$ cat config.mk
export PLATFORM = ihp-sg13g2
export DESIGN_NAME = if_fetch_unit_flat
export DESIGN_NICKNAME = d
export VERILOG_FILES = /design/src/rtl/fetch_pkg.sv /design/src/rtl/if_fetch_unit_if.sv /design/src/rtl/fetch_resp_fifo.sv /design/src/rtl/if_fetch_unit.sv /design/src/flat_wrapper.sv
export SDC_FILE = /design/constraint.sdc
export NUM_CORES = 1
export LEC_CHECK = 0
export ABC_CLOCK_PERIOD_IN_PS = 1400
export BUFFER_PORTS_ARGS = -buffer_cell sg13g2_buf_2
export CORE_UTILIZATION = 53
export CTS_BUF_LIST = sg13g2_buf_8
export CTS_CLUSTER_DIAMETER = 200
export DETAILED_ROUTE_END_ITERATION = 8
export PLACE_DENSITY = 0.83
export SKIP_LAST_GASP = 1
export SLEW_MARGIN = 20
export SYNTH_ARGS = -nofsm -noshare
export SYNTH_HDL_FRONTEND = slang
export SYNTH_SLANG_ARGS = --single-unit
$ cat constraint.sdc
create_clock -name clk -period 1.4 [get_ports clk]
set_clock_uncertainty 0.2 [all_clocks]
set_input_delay 0.14 -clock clk [delete_from_list [all_inputs] [get_ports clk]]
set_output_delay 0.14 -clock clk [all_outputs]
set_load 0.02 [all_outputs]
$ cat src/rtl/fetch_pkg.sv
// Shared types and constants for the instruction-fetch stage.
// No logic; latency and backpressure are defined by the users of these types.
package fetch_pkg;

    localparam logic [31:0] FETCH_NOP = 32'h0000_0000;
    localparam logic [31:0] PC_STEP   = 32'd4;

    typedef enum logic [1:0] {
        IDLE,
        RUN,
        DRAIN
    } fetch_state_t;

    typedef struct packed {
        logic [31:0] instr;
        logic [31:0] pc_plus4;
    } fetch_entry_t;

    function automatic logic [31:0] pc_next(input logic [31:0] pc);
        return pc + PC_STEP;
    endfunction

endpackage

$ cat src/rtl/if_fetch_unit_if.sv
// Instruction-memory request/response bundle: fetch side is master, memory is slave.
// Requests are valid/ready; responses arrive in order with no backpressure.
interface if_fetch_unit_if;

    logic        imem_req_valid;
    logic        imem_req_ready;
    logic [31:0] imem_addr;
    logic        imem_rsp_valid;
    logic [31:0] imem_rsp_data;

    modport master (
        output imem_req_valid,
        output imem_addr,
        input  imem_req_ready,
        input  imem_rsp_valid,
        input  imem_rsp_data
    );

    modport slave (
        input  imem_req_valid,
        input  imem_addr,
        output imem_req_ready,
        output imem_rsp_valid,
        output imem_rsp_data
    );

endinterface

$ cat src/rtl/fetch_resp_fifo.sv
// Response buffer: DEPTH x WIDTH synchronous FIFO with flush and occupancy count.
// Latency: push visible at pop_dat next cycle; push while full / pop while empty are ignored.
module fetch_resp_fifo #(
    parameter int DEPTH = 2,
    parameter int WIDTH = 64
) (
    input  logic                       clk,
    input  logic                       rst_n,
    input  logic                       flush,
    input  logic                       push_vld,
    input  logic [WIDTH-1:0]           push_dat,
    input  logic                       pop_rdy,
    output logic                       pop_vld,
    output logic [WIDTH-1:0]           pop_dat,
    output logic [$clog2(DEPTH+1)-1:0] count
);

    localparam int              AW   = (DEPTH > 1) ? $clog2(DEPTH) : 1;
    localparam int              CW   = $clog2(DEPTH + 1);
    localparam logic [AW-1:0]   LAST = AW'(DEPTH - 1);
    localparam logic [CW-1:0]   FULL = CW'(DEPTH);

    logic [WIDTH-1:0] mem [DEPTH];
    logic [AW-1:0]    wr_ptr;
    logic [AW-1:0]    rd_ptr;
    logic [CW-1:0]    cnt_q;
    logic             do_push;
    logic             do_pop;

    function automatic logic [AW-1:0] ptr_inc(input logic [AW-1:0] p);
        return (p == LAST) ? '0 : p + 1'b1;
    endfunction

    assign do_push = push_vld && (cnt_q != FULL) && !flush;
    assign do_pop  = pop_rdy && (cnt_q != '0) && !flush;

    always_ff @(posedge clk or negedge rst_n) begin
        if (!rst_n) begin
            wr_ptr <= '0;
            rd_ptr <= '0;
            cnt_q  <= '0;
        end else if (flush) begin
            wr_ptr <= '0;
            rd_ptr <= '0;
            cnt_q  <= '0;
        end else begin
            if (do_push) wr_ptr <= ptr_inc(wr_ptr);
            if (do_pop)  rd_ptr <= ptr_inc(rd_ptr);
            cnt_q <= cnt_q + CW'(do_push) - CW'(do_pop);
        end
    end

    // Storage needs no reset: entries are only observed once cnt_q says they are valid.
    always_ff @(posedge clk) begin
        if (do_push) mem[wr_ptr] <= push_dat;
    end

    assign pop_dat = mem[rd_ptr];
    assign pop_vld = (cnt_q != '0);
    assign count   = cnt_q;

endmodule

$ cat src/rtl/if_fetch_unit.sv
// Instruction fetch: owns PC, issues in-order imem reads, buffers {instr, pc+4} for IF/ID.
// Latency: response -> InstrF 1 cycle; IF_Stall holds the head, full buffer blocks issue.
// FETCH_PERF_CNT_EN adds saturating bubble/discard counters.
module if_fetch_unit
    import fetch_pkg::*;
#(
    parameter logic [31:0] RESET_PC        = 32'h0000_0000,
    parameter int          MAX_OUTSTANDING = 2,
    parameter int          BUF_DEPTH       = 2
) (
    input  logic               clk,
    input  logic               rst_n,
    input  logic               IF_Stall,
    input  logic               redirect_i,
    input  logic [31:0]        redirect_pc_i,
    if_fetch_unit_if.master    imem,
    output logic [31:0]        InstrF,
    output logic [31:0]        PCPlus4F,
    output logic               fetch_valid
`ifdef FETCH_PERF_CNT_EN
    ,
    output logic [31:0]        perf_bubble_cnt,
    output logic [31:0]        perf_discard_cnt
`endif
);

    localparam int            CW      = $clog2(BUF_DEPTH + 1);
    localparam logic [CW-1:0] MAX_L   = CW'(MAX_OUTSTANDING);
    localparam logic [CW:0]   DEPTH_L = (CW + 1)'(BUF_DEPTH);

    fetch_state_t  state_q, state_d;
    logic [31:0]   pc_q;
    logic [31:0]   rsp_pc_q;
    logic [CW-1:0] out_q, out_d;
    logic [CW-1:0] buf_cnt;
    logic [CW:0]   occupancy;
    logic          issue;
    logic          req_fire;
    logic          rsp_keep;
    logic          rsp_drop;
    logic          pop_rdy;
    fetch_entry_t  rsp_entry;
    fetch_entry_t  head;

    // Buffer slots are reserved at issue time, so a returning response always fits.
    assign occupancy = {1'b0, out_q} + {1'b0, buf_cnt};
    assign issue     = (state_q == RUN) && !redirect_i && (out_q < MAX_L) && (occupancy < DEPTH_L);
    assign req_fire  = issue && imem.imem_req_ready;
    assign rsp_keep  = imem.imem_rsp_valid && (state_q == RUN) && !redirect_i;
    assign rsp_drop  = imem.imem_rsp_valid && !rsp_keep;
    assign out_d     = out_q + CW'(req_fire) - CW'(imem.imem_rsp_valid);

    assign imem.imem_req_valid = issue;
    assign imem.imem_addr      = pc_q;

    always_ff @(posedge clk or negedge rst_n) begin
        if (!rst_n) begin
            state_q  <= IDLE;
            pc_q     <= RESET_PC;
            rsp_pc_q <= RESET_PC;
            out_q    <= '0;
        end else begin
            state_q <= state_d;
            out_q   <= out_d;
            if (redirect_i) begin
                pc_q     <= redirect_pc_i;
                rsp_pc_q <= redirect_pc_i;
            end else begin
                if (req_fire) pc_q     <= pc_next(pc_q);
                if (rsp_keep) rsp_pc_q <= pc_next(rsp_pc_q);
            end
        end
    end

    always_comb begin
        state_d = state_q;
        case (state_q)
            IDLE:    state_d = RUN;
            RUN:     if (redirect_i && (out_d != '0)) state_d = DRAIN;
            DRAIN:   if (out_d == '0) state_d = RUN;
            default: state_d = IDLE;
        endcase
    end

    // rsp_pc_q tracks the address of the oldest kept request; responses return in order.
    assign rsp_entry = '{instr: imem.imem_rsp_data, pc_plus4: pc_next(rsp_pc_q)};
    assign pop_rdy   = fetch_valid && !IF_Stall && !redirect_i;

    fetch_resp_fifo #(
        .DEPTH (BUF_DEPTH),
        .WIDTH ($bits(fetch_entry_t))
    ) u_resp_fifo (
        .clk      (clk),
        .rst_n    (rst_n),
        .flush    (redirect_i),
        .push_vld (rsp_keep),
        .push_dat (rsp_entry),
        .pop_rdy  (pop_rdy),
        .pop_vld  (fetch_valid),
        .pop_dat  (head),
        .count    (buf_cnt)
    );

    assign InstrF   = fetch_valid ? head.instr    : FETCH_NOP;
    assign PCPlus4F = fetch_valid ? head.pc_plus4 : 32'h0;

`ifdef FETCH_PERF_CNT_EN
    always_ff @(posedge clk or negedge rst_n) begin
        if (!rst_n) begin
            perf_bubble_cnt  <= '0;
            perf_discard_cnt <= '0;
        end else begin
            if (!IF_Stall && !fetch_valid && (perf_bubble_cnt != '1))
                perf_bubble_cnt <= perf_bubble_cnt + 32'd1;
            if (rsp_drop && (perf_discard_cnt != '1))
                perf_discard_cnt <= perf_discard_cnt + 32'd1;
        end
    end
`else
    logic unused_drop;
    assign unused_drop = rsp_drop;
`endif

endmodule

$ cat src/flat_wrapper.sv
// flat-port wrapper written by rule: the top's interface ports become plain ports
module if_fetch_unit_flat import fetch_pkg::*;
#(
    parameter logic [31:0] RESET_PC        = 32'h0000_0000,
    parameter int          MAX_OUTSTANDING = 2,
    parameter int          BUF_DEPTH       = 2
)
  (clk, rst_n, IF_Stall, redirect_i, redirect_pc_i, InstrF, PCPlus4F, fetch_valid, imem_imem_req_valid, imem_imem_addr, imem_imem_req_ready, imem_imem_rsp_valid, imem_imem_rsp_data);
  if_fetch_unit_if imem_i ();
  input  logic clk;
  input  logic rst_n;
  input  logic IF_Stall;
  input  logic redirect_i;
  input  logic [31:0] redirect_pc_i;
  output logic [31:0] InstrF;
  output logic [31:0] PCPlus4F;
  output logic fetch_valid;
  output wire logic [$bits(imem_i.imem_req_valid)-1:0] imem_imem_req_valid;
  output wire logic [$bits(imem_i.imem_addr)-1:0] imem_imem_addr;
  input wire logic [$bits(imem_i.imem_req_ready)-1:0] imem_imem_req_ready;
  input wire logic [$bits(imem_i.imem_rsp_valid)-1:0] imem_imem_rsp_valid;
  input wire logic [$bits(imem_i.imem_rsp_data)-1:0] imem_imem_rsp_data;
  assign imem_imem_req_valid = imem_i.imem_req_valid;
  assign imem_imem_addr = imem_i.imem_addr;
  assign imem_i.imem_req_ready = imem_imem_req_ready;
  assign imem_i.imem_rsp_valid = imem_imem_rsp_valid;
  assign imem_i.imem_rsp_data = imem_imem_rsp_data;
  if_fetch_unit #(.RESET_PC(RESET_PC), .MAX_OUTSTANDING(MAX_OUTSTANDING), .BUF_DEPTH(BUF_DEPTH)) u_core (.clk(clk), .rst_n(rst_n), .IF_Stall(IF_Stall), .redirect_i(redirect_i), .redirect_pc_i(redirect_pc_i), .imem(imem_i), .InstrF(InstrF), .PCPlus4F(PCPlus4F), .fetch_valid(fetch_valid));
endmodule
==> metrics.csv, run 1 <==
metric;value;unit
port-buffer-count;167;
die_y;223;um
numCtsBuffers;49;
fin_ws;-0.127;ns
cts_tree;built;
worst_path_dominant_cell_family;buffers and inverters;
area_growth;55.1;%
viasPerCell;6.28;
ant_nets;0;
grt_pass1_vias;10200;
power_density;760;nW/um^2
place_area;22700;um^2
intPower;0.0164;W
tap_cells;0;
final_util;0.839;
slew_viol_final;0;
final_cell_mix;dfrbpq_1, buf_8, buf_1, buf_2, tiehi;
diodes;0;
drtIter0Drc;869;
finalCriticalPeriod;1.53;ns
final_common_cell;dfrbpq_1;
cp_data_arrival_time;1.19;ns
dp.cells;1522;
register_area;9720;um^2
wl_per_cell;32.7;um
finalNetCount;1769;
synth_area_leaders;dfrbpq_1, mux2_1, a21oi_1;
cp_num_buf_inv;4;
htree_levels;5;
ys_warn_count;1;
ys_seq_area_frac;0.516;
pwr-share-comb;0.292;
start_kind;register;
crit_fanout;8;
cts_buffer_depth;3;
p_clk_frac;0.194;
crit_chain;buf_8, buf_16, buf_8, nand2b_1, a21oi_2, buf_8;
worst_pin_slew;0.349;ns
grt_pass1_wl;73.3;mm
hold_path_class;in -> async;
fanout_violations;1;
switchingPower;0.00573;W
rsz0062_at_grt;true;
synth_cells;1103;
dp_slack;-0.242;ns
synthFlopType;dfrbpq_1;
first_pass_iters;4;
boundaryPins;168;
cts_sinks;198;
start_util;0.541;
die_area;49900;um^2
fmax;655;MHz
wl_metal3;21.2;mm
die_w;223;um
critPathSlowestCell;dfrbpq_2;
end_kind;output pin;
core;34800;um^2
path_clk_slew;0.03;ns
syn-cell-area;18800;um^2
synth_top_area_frac;0.516;
cts_root_buffer;buf_8;
final.fill_count;1020;
crit_path_frequent_cell;buf_8;
drv_cap;0;
crit_type;reg -> out;
cpPeakStageDelay;0.24;ns
fin_crit_sh;1.09;
hpwl;30.6;mm
worstPathRequired;1.06;ns
grt_max_degree;17;
wl_metal4;4.71;mm
synth.avg_cell_area;17.0;um^2
violations;max-fanout violations, negative setup slack;
ys_ff_latch;198;
via_count;10700;
clock_latency;0.31;ns
ys_types;31;
switching_share;0.258;
setup_viol;182;
hold_viol_final;0;
final_area;29200;um^2
leakagePower;718;nW
antenna_found_initial;0;
wl_metal2;29.8;mm
final_cell_count_no_fill;1703;
rows;49;
drt-total-wl;55.7;mm
drive_gt1_frac;0.307;
overflow;0;
ir_worst_vdd;9790;uV
p_seq_frac;0.513;
grt_use_total;0.125;
yosysTopAreaCell;dfrbpq_1;
slew_headroom;0.861;
status;finished with violations;
gp_congestion;0.540;
drc_errors;0;
multiInputGateArea;8810;um^2
[stage by stage]
| step | total power (W) | hold slack, ns | setup TNS (ns) |
|---|---|---|---|
| 2_1_floorplan | 0.0135 | 0.0370 | -0.962 |
| 3_3_place_gp | 0.0149 | 0.0922 | -1.08 |
| 3_5_place_dp | 0.0151 | 0.0932 | -5.54 |
| 4_1_cts | 0.0205 | 0.00251 | -4.26 |
| 5_1_grt | 0.0229 | 0.00576 | -25.84 |
| 6_report | 0.0222 | 0.0206 | -8.91 |
[area by class of cell]
class                           count  area share
Sequential cell                   198       0.334
Multi-Input combinational cell    784       0.302
Timing Repair Buffer              519       0.288
Clock buffer                       49      0.0396
Tie cell                          128      0.0319
Inverter                           19     0.00398
Clock inverter                      6     0.00112
[cells in the mapped netlist (9+ instances only)]
cell type	instances
nor3_1	12
o21ai_1	55
buf_2	32
and2_1	11
nand3b_1	9
a21oi_1	129
dfrbpq_1	198
buf_1	58
xor2_1	42
a22oi_1	10
mux2_1	78
nand3_1	49
nor2_1	86
xnor2_1	24
nand2_1	130
nand2b_1	72
nand4_1	38
inv_1	19
[timing repair]
item | 4_1_cts | 5_1_grt
resized for setup | 223 | 206
pin swaps | 42 | 80
endpoints found under the setup margin | 209 | 221
setup buffers | 31 | 33
cloned | 0 | 0
hold buffers | 67 | 0
endpoints found under the hold margin | 129 | 0
[final timing paths]
| path | slack, ns | cells past startpoint | endpoint | from |
|---|---|---|---|---|
| worst max register to register | -0.12 | 7 | u_core.imem.imem_addr[27]$_DFFE_PN0P_ | u_core.imem.imem_addr[17]$_DFFE_PN0P_ |
| worst min register to register | 0.11 | 2 | u_core.u_resp_fifo.mem[0][16]$_DFFE_PP_ | u_core.u_resp_fifo.mem[0][16]$_DFFE_PP_ |
| max in group asynchronous | 0.70 | 3 | u_core.imem.imem_addr[19]$_DFFE_PN0P_ | rst_n |
| min in group clk | 0.04 | 5 | u_core.out_q[1]$_DFF_PN0_ | imem_imem_rsp_valid |
| worst min-delay path | 0.02 | 2 | u_core.rsp_pc_q[10]$_DFFE_PN0P_ | rst_n |
| worst max-delay path | -0.13 | 6 | InstrF[7] | u_core.u_resp_fifo.rd_ptr$_DFFE_PN0P_ |
[layer usage]
layer	part of all wire	track usage
Metal5	0.000036	0
Metal4	0.085	0.00600
Metal3	0.38	0.181
Metal2	0.54	0.332
[state kept, by name, summed over array words and instances, names as in the netlist]
name and cells:
u_core.u_resp_fifo.rd_ptr 1, u_core.u_resp_fifo.count 2, u_core.u_resp_fifo.wr_ptr 1, u_core.u_resp_fifo.mem 128, u_core.out_q 2, u_core.state_q 2
u_core.imem.imem_addr 31, u_core.rsp_pc_q 31
[logic make-up (layout without fill, tap and decap cells)]
kind of cell	after synthesis	in the layout	share of synthesized area
buf+inv	120	593	0.0533
other cells	1	128	0.000386
mux	78	78	0.0753
simple gates	441	441	0.206
flops	198	198	0.516
xor+xnor	66	66	0.0510
compound gates	199	199	0.0981
[power groups by stage]
| stage | sequential (W) | clock, W | combinational (W) |
|---|---|---|---|
| 6_report | 0.0114 | 0.00430 | 0.00648 |
| 3_5_place_dp | 0.0112 | 0 | 0.00396 |
| 5_1_grt | 0.0115 | 0.00454 | 0.00684 |
| 4_1_cts | 0.0111 | 0.00420 | 0.00520 |
| 2_1_floorplan | 0.0110 | 0 | 0.00251 |
| 3_3_place_gp | 0.0111 | 0 | 0.00380 |
No activity file was read; power rests on OpenSTA's default activity.
==> inputs of run 2 (changes only) <==
--- a/config.mk
+++ b/config.mk
@@ -5,15 +5,16 @@
 export SDC_FILE = /design/constraint.sdc
 export NUM_CORES = 1
 export LEC_CHECK = 0
-export ABC_CLOCK_PERIOD_IN_PS = 1400
+export ABC_CLOCK_PERIOD_IN_PS = 1550
 export BUFFER_PORTS_ARGS = -buffer_cell sg13g2_buf_2
-export CORE_UTILIZATION = 53
+export CORE_UTILIZATION = 55
 export CTS_BUF_LIST = sg13g2_buf_8
 export CTS_CLUSTER_DIAMETER = 200
 export DETAILED_ROUTE_END_ITERATION = 8
-export PLACE_DENSITY = 0.83
+export PLACE_DENSITY = 0.82
 export SKIP_LAST_GASP = 1
 export SLEW_MARGIN = 20
 export SYNTH_ARGS = -nofsm -noshare
 export SYNTH_HDL_FRONTEND = slang
+export SYNTH_HIERARCHICAL = 1
 export SYNTH_SLANG_ARGS = --single-unit
==> constraint.sdc (replaced) <==
create_clock -name clk -period 1.55 [get_ports clk]
set_clock_uncertainty 0.2 [all_clocks]
set_input_delay 0.155 -clock clk [delete_from_list [all_inputs] [get_ports clk]]
set_output_delay 0.155 -clock clk [all_outputs]
set_load 0.02 [all_outputs]
==> metrics.csv, run 2 <==
metric;value;unit;change
crit_fanout;3;;was 8
diodes;0;;unchanged
p_total;0.0166;W;was 0.0222 W
slew_headroom;0.863;;was 0.861
setup_tns;-0.0884;ns;was -8.91 ns
fanout_violations;1;;unchanged
worst_pin_slew;0.344;ns;was 0.349 ns
final_common_cell;buf_2;;was dfrbpq_1
largest_reg_flops;128;;unchanged
rsz0062_at_grt;true;;unchanged
viasPerCell;5.88;;was 6.28
htree_levels;5;;unchanged
area_growth;31.2;%;was 55.1%
synthFlopType;dfrbpq_1;;unchanged
fmax;630;MHz;
overflow;0;;unchanged
r2r-start;u_core/rsp_pc_q[20]$_DFFE_PN0P_;;was u_core.imem.imem_addr[17]$_DFFE_PN0P_
first_pass_iters;5;;was 4
core;34800;um^2;unchanged
numCtsBuffers;49;;unchanged
hpwl;30.8;mm;was 30.6 mm
path_clk_slew;0.03;ns;about the same
final_cell_mix;buf_2, mux2_1, dfrbpq_1, buf_1, tiehi;;was dfrbpq_1, buf_8, buf_1, buf_2, tiehi
r2r_setup_slack;-0.04;ns;was -0.12 ns
cts_buffer_depth;3;;unchanged
yosysTopAreaCell;dfrbpq_1;;unchanged
hold_depth;6;;
via_count;9070;;was 10700
largest_register;u_core/u_resp_fifo/mem;;was u_core.u_resp_fifo.mem
synth_top_cells_by_count;dfrbpq_1, mux2_1, and2_1;;was dfrbpq_1, nand2_1, a21oi_1
synth_area_leaders;dfrbpq_1, mux2_1, and2_1;;was dfrbpq_1, mux2_1, a21oi_1
setup_viol;5;;was 182
syn-cell-area;19500;um^2;was 18800 um^2
ant_nets;0;;unchanged
grt_max_degree;17;;unchanged
start_kind;register;;unchanged
hold_start;imem_imem_rsp_valid;;
drc_errors;0;;unchanged
hold_path_class;in -> reg;;was in -> async
grt_use_total;0.108;;was 0.125
ys_ff_latch;198;;unchanged
synth_top_area_frac;0.497;;was 0.516
cts_tree;built;;unchanged
power_density;650;nW/um^2;was 760 nW/um^2
reg2reg_to;u_core/u_resp_fifo/mem[1][30]$_DFFE_PP_;;was u_core.imem.imem_addr[27]$_DFFE_PN0P_
gp_congestion;0.564;;was 0.540
ir_worst_vdd;8690;uV;was 9790 uV
synth_cells;989;;was 1103
drive_gt1_frac;0.218;;was 0.307
crit_type;reg -> reg;;was reg -> out
end_kind;register;;was output pin
slew_viol_final;0;;unchanged
leakagePower;802;nW;was 718 nW
rows;49;;unchanged
reg2regPathDepth;6;;was 7
cp_data_arrival_time;1.58;ns;was 1.19 ns
die_area;49900;um^2;about the same
antenna_found_initial;0;;unchanged
finalCriticalPeriod;1.59;ns;
clock_latency;0.31;ns;about the same
grt_pass1_wl;64.1;mm;was 73.3 mm
port-buffer-count;167;;unchanged
finalNetCount;1609;;was 1769
boundaryPins;168;;unchanged
ys_seq_area_frac;0.497;;was 0.516
holdPathEnd;u_core/u_resp_fifo/wr_ptr$_DFFE_PN0P_;;
yosysMostFrequentCell;dfrbpq_1;;unchanged
fin_crit_sh;1.02;;
status;finished with violations;;unchanged
synth.avg_cell_area;19.7;um^2;was 17.0 um^2
drv_cap;0;;unchanged
die_y;223;um;about the same
ys_types;37;;was 31
wl_per_cell;27.2;um;was 32.7 um
fin_ws;-0.0367;ns;was -0.127 ns
tap_cells;0;;unchanged
violations;max-fanout violations, negative setup slack;;unchanged
ys_warn_count;5;;was 1
cts_sinks;198;;unchanged
final.fill_count;1363;;was 1020
die_w;223;um;about the same
grt_pass1_vias;9251;;was 10200
drtIter0Drc;502;;was 869
start_util;0.561;;was 0.541
worstPathRequired;1.54;ns;was 1.06 ns
drt-total-wl;42.0;mm;was 55.7 mm
cts_root_buffer;buf_8;;unchanged
hold_viol_final;0;;unchanged
[run 2: changes by cell type after synthesis, moves of 9 or more]
cell and change:
a21oi_1 -117, and2_1 +62, buf_1 -21, buf_2 -17, buf_8 +11, mux2_1 +119, nand2_1 -68, nand2b_1 -61
nor2_1 -52, nor4_1 +9, xnor2_1 +21, xor2_1 -32
[run 2: area by class of cell]
type                    instances  area (um^2)  share of cell area
inverters                      25          151             0.00589
clock buffers                  49         1160              0.0452
multi-input cells             689         8730               0.341
flip-flops and latches        198         9710               0.379
repair buffers                448         4880               0.191
tie cells                     128          929              0.0363
clock inverters                 6         32.7             0.00128
[run 2: repair_timing]
item | 4_1_cts | 5_1_grt
gates resized for setup | 25 | 64
endpoints found under the setup margin | 155 | 189
pin swaps | 5 | 21
setup buffers | 4 | 30
endpoints found under the hold margin | 133 | 0
hold buffers | 66 | 0
[run 2: cell families (layout without fill, tap and decap cells)]
group	Yosys count	after routing	share of synthesized area
xor+xnor	55	55	0.0409
other cells	1	128	0.000372
buf+inv	101	528	0.0632
mux	201	201	0.187
compound gates	79	79	0.0391
flops	198	198	0.497
simple gates	354	354	0.172
[run 2: worst max-delay path by stage]
| stage | depth (start not counted) | slack, ns | start | endpoint |
|---|---|---|---|---|
| 3_5_place_dp | 9 | -0.11 | redirect_i | u_core/u_resp_fifo/mem[0][14]$_DFFE_PP_ |
| 2_1_floorplan | 12 | -0.08 | u_core/state_q[0]$_DFFE_PN0P_ | u_core/u_resp_fifo/mem[0][14]$_DFFE_PP_ |
| 6_report | 6 | -0.04 | u_core/rsp_pc_q[20]$_DFFE_PN0P_ | u_core/u_resp_fifo/mem[1][30]$_DFFE_PP_ |
| 3_3_place_gp | 8 | -0.02 | redirect_i | u_core/u_resp_fifo/mem[1][24]$_DFFE_PP_ |
| 4_1_cts | 5 | -0.01 | u_core/u_resp_fifo/count[0]$_DFF_PN0_ | InstrF[31] |
| 5_1_grt | 7 | -0.1 | u_core/rsp_pc_q[5]$_DFFE_PN0P_ | u_core/u_resp_fifo/mem[1][26]$_DFFE_PP_ |
[run 2: where the power goes]
group / internal (W) / switching, W / total, W
Combinational: 0.00184 / 0.00142 / 0.00326
Sequential: 0.00899 / 0.000602 / 0.00959
Clock: 0.00233 / 0.00145 / 0.00378
[run 2: metal layers]
layer,routed length (um),up-vias,GRT usage
Metal1,-,4597,-
Metal2,22200,4187,0.274
Metal3,18300,281,0.169
Metal4,1570,5,0.00174
Metal5,25,-,0
[run 2: critical path, stage by stage (launching register included)]
cell and delay (ns):
dfrbpq_1 0.20, nand4_1 0.21, nor4_1 0.28, nand3_1 0.18, buf_2 0.12, xnor2_1 0.14, mux2_1 0.13
[run 2: stage by stage]
step | hold WS (ns) | instance area, um^2 | setup slack (ns) | utilization | std cells
floorplan | 0.00772 | 20600 | -0.0760 | - | 1116
global placement | 0.107 | 22500 | -0.0207 | 0.648 | 1390
detailed placement | 0.107 | 22500 | -0.114 | 0.648 | 1390
CTS | 0.0711 | 24900 | -0.0136 | 0.717 | 1515
global route | 0.101 | 25600 | -0.0972 | 0.736 | 1543
finish | 0.0900 | 25600 | -0.0367 | 0.736 | 1543
==> inputs of run 3 (changes only) <==
--- a/config.mk
+++ b/config.mk
@@ -12,7 +12,6 @@
 export CTS_CLUSTER_DIAMETER = 200
 export DETAILED_ROUTE_END_ITERATION = 8
 export PLACE_DENSITY = 0.82
-export SKIP_LAST_GASP = 1
 export SLEW_MARGIN = 20
 export SYNTH_ARGS = -nofsm -noshare
 export SYNTH_HDL_FRONTEND = slang
==> metrics.csv, run 3 (synthesis results as in run 2) <==
metric;value;unit;change
status;finished with violations;;unchanged
violations;max-fanout violations, negative setup slack;;unchanged
ir_worst_vdd;8670;uV;was 8690 uV
first_pass_iters;5;;unchanged
slew_headroom;0.863;;about the same
port-buffer-count;167;;unchanged
setup_viol;5;;unchanged
power_density;650;nW/um^2;about the same
rows;49;;unchanged
crit_type;reg -> reg;;unchanged
core;34800;um^2;unchanged
reg2regPathDepth;7;;was 6
hold_path_class;in -> reg;;unchanged
drt-total-wl;42.3;mm;was 42.0 mm
drive_gt1_frac;0.220;;was 0.218
ant_nets;0;;unchanged
rsz0062_at_grt;true;;unchanged
worstPathRequired;1.54;ns;about the same
fin_ws;-0.0186;ns;was -0.0367 ns
fmax;638;MHz;was 630 MHz
wl_metal4;1.44;mm;was 1.57 mm
drv_cap;0;;unchanged
wl_metal2;22.5;mm;was 22.2 mm
worstSetupStartpoint;u_core/rsp_pc_q[5]$_DFFE_PN0P_;;was u_core/rsp_pc_q[20]$_DFFE_PN0P_
crit_fanout;4;;was 3
diodes;0;;unchanged
hold_start;imem_imem_rsp_valid;;unchanged
die_y;223;um;unchanged
worst_pin_slew;0.343;ns;was 0.344 ns
final_cell_mix;buf_2, mux2_1, dfrbpq_1, buf_1, tiehi;;unchanged
fanout_violations;1;;unchanged
drc_errors;0;;unchanged
grt_use_total;0.108;;unchanged
clock_latency;0.31;ns;about the same
wl_per_cell;27.4;um;was 27.2 um
leakagePower;801;nW;was 802 nW
grt_pass1_vias;9251;;unchanged
place_area;22500;um^2;unchanged
numCtsBuffers;49;;unchanged
die_area;49900;um^2;unchanged
htree_levels;5;;unchanged
final_util;0.737;;was 0.736
finalCriticalPeriod;1.57;ns;was 1.59 ns
cp-endpoint;u_core/rsp_pc_q[28]$_DFFE_PN0P_;;was u_core/u_resp_fifo/mem[1][30]$_DFFE_PP_
hold_depth;6;;unchanged
slew_viol_final;0;;unchanged
drtIter0Drc;540;;was 502
grt_max_degree;17;;unchanged
wl_metal3;18.2;mm;was 18.3 mm
area_growth;31.4;%;was 31.2%
viasPerCell;5.88;;about the same
path_clk_slew;0.03;ns;about the same
antenna_found_initial;0;;unchanged
r2r-start;u_core/rsp_pc_q[5]$_DFFE_PN0P_;;was u_core/rsp_pc_q[20]$_DFFE_PN0P_
cts_buffer_depth;3;;unchanged
overflow;0;;unchanged
end_kind;register;;unchanged
start_kind;register;;unchanged
hpwl;30.8;mm;unchanged
fin_crit_sh;1.01;;was 1.02
boundaryPins;168;;unchanged
dp.cells;1390;;unchanged
hold_viol_final;0;;unchanged
final_cell_count_no_fill;1543;;unchanged
largest_reg_flops;128;;unchanged
gp_congestion;0.564;;unchanged
r2r_setup_slack;-0.02;ns;was -0.04 ns
tap_cells;0;;unchanged
cts_root_buffer;buf_8;;unchanged
grt_pass1_wl;64.1;mm;unchanged
reg2reg_to;u_core/rsp_pc_q[28]$_DFFE_PN0P_;;was u_core/u_resp_fifo/mem[1][30]$_DFFE_PP_
die_w;223;um;unchanged
via_count;9066;;was 9070
final_area;25600;um^2;about the same
largest_register;u_core/u_resp_fifo/mem;;unchanged
finalNetCount;1609;;unchanged
final_common_cell;buf_2;;unchanged
cts_sinks;198;;unchanged
start_util;0.561;;unchanged
cp_data_arrival_time;1.56;ns;was 1.58 ns
cts_tree;built;;unchanged
==> run 3: cell count changes in the layout (fill, tap and decap cells not counted) <==
cell / previous run / this run
buf_16: 3 / 4
buf_8: 74 / 73
nor4_1: 3 / 2
buf_4: 20 / 21
buf_1: 136 / 135
nor4_2: 14 / 15
==> run 3: worst min path at each step <==
stage / to / slack (ns)
finish: u_core/u_resp_fifo/wr_ptr$_DFFE_PN0P_ / 0.09
global route: u_core/u_resp_fifo/wr_ptr$_DFFE_PN0P_ / 0.10
CTS: u_core/u_resp_fifo/wr_ptr$_DFFE_PN0P_ / 0.07
detailed placement: u_core/out_q[0]$_DFF_PN0_ / 0.11
global placement: u_core/out_q[1]$_DFF_PN0_ / 0.11
floorplan: u_core/u_resp_fifo/count[0]$_DFF_PN0_ / 0.008
==> run 3: cell type report <==
type / count / area, um^2
sequential: 198 / 9710
fill: 1360 / 9140
multi-input combinational: 689 / 8740
timing repair buffer: 448 / 4910
clock buffer: 49 / 1160
tie: 128 / 929
inverter: 25 / 151
clock inverter: 6 / 32.7
==> run 3: layer usage <==
layer	part of all wire	track usage	vias up
Metal2	0.53	0.274	4204
Metal5	0.0011	0	-
Metal3	0.43	0.169	259
Metal4	0.034	0.00174	4
Metal1	-	-	4599
==> run 3: repair_timing <==
item | 4_1_cts | 5_1_grt
setup buffers | 4 | 30
pin swaps | 5 | 21
hold buffers | 66 | 0
endpoints found under the setup margin | 155 | 187
endpoints found under the hold margin | 133 | 0
resized for setup | 26 | 67
==> run 3: worst max-delay path, cell delays in order, from the launching register on <==
cell	delay, ns
dfrbpq_1	0.18
nand3_1	0.15
nor4_2	0.24
buf_2	0.15
nand4_1	0.17
buf_2	0.13
or4_1	0.19
nand3_1	0.04
==> run 3: where the power goes <==
part           switching (W)  internal [W]
clock                0.00145       0.00233
combinational        0.00142       0.00184
sequential          0.000606       0.00899
==> run 3: metrics by stage <==
stage          total power [W]  hold slack, ns  TNS [ns]  setup slack [ns]
2_1_floorplan           0.0116         0.00772     -4.61           -0.0760
3_3_place_gp            0.0124           0.107    -0.123           -0.0207
3_5_place_dp            0.0126           0.107     -5.58            -0.114
4_1_cts                 0.0165          0.0711   -0.0851           -0.0136
5_1_grt                 0.0173           0.101     -2.09           -0.0972
6_report                0.0166          0.0933   -0.0723           -0.0186
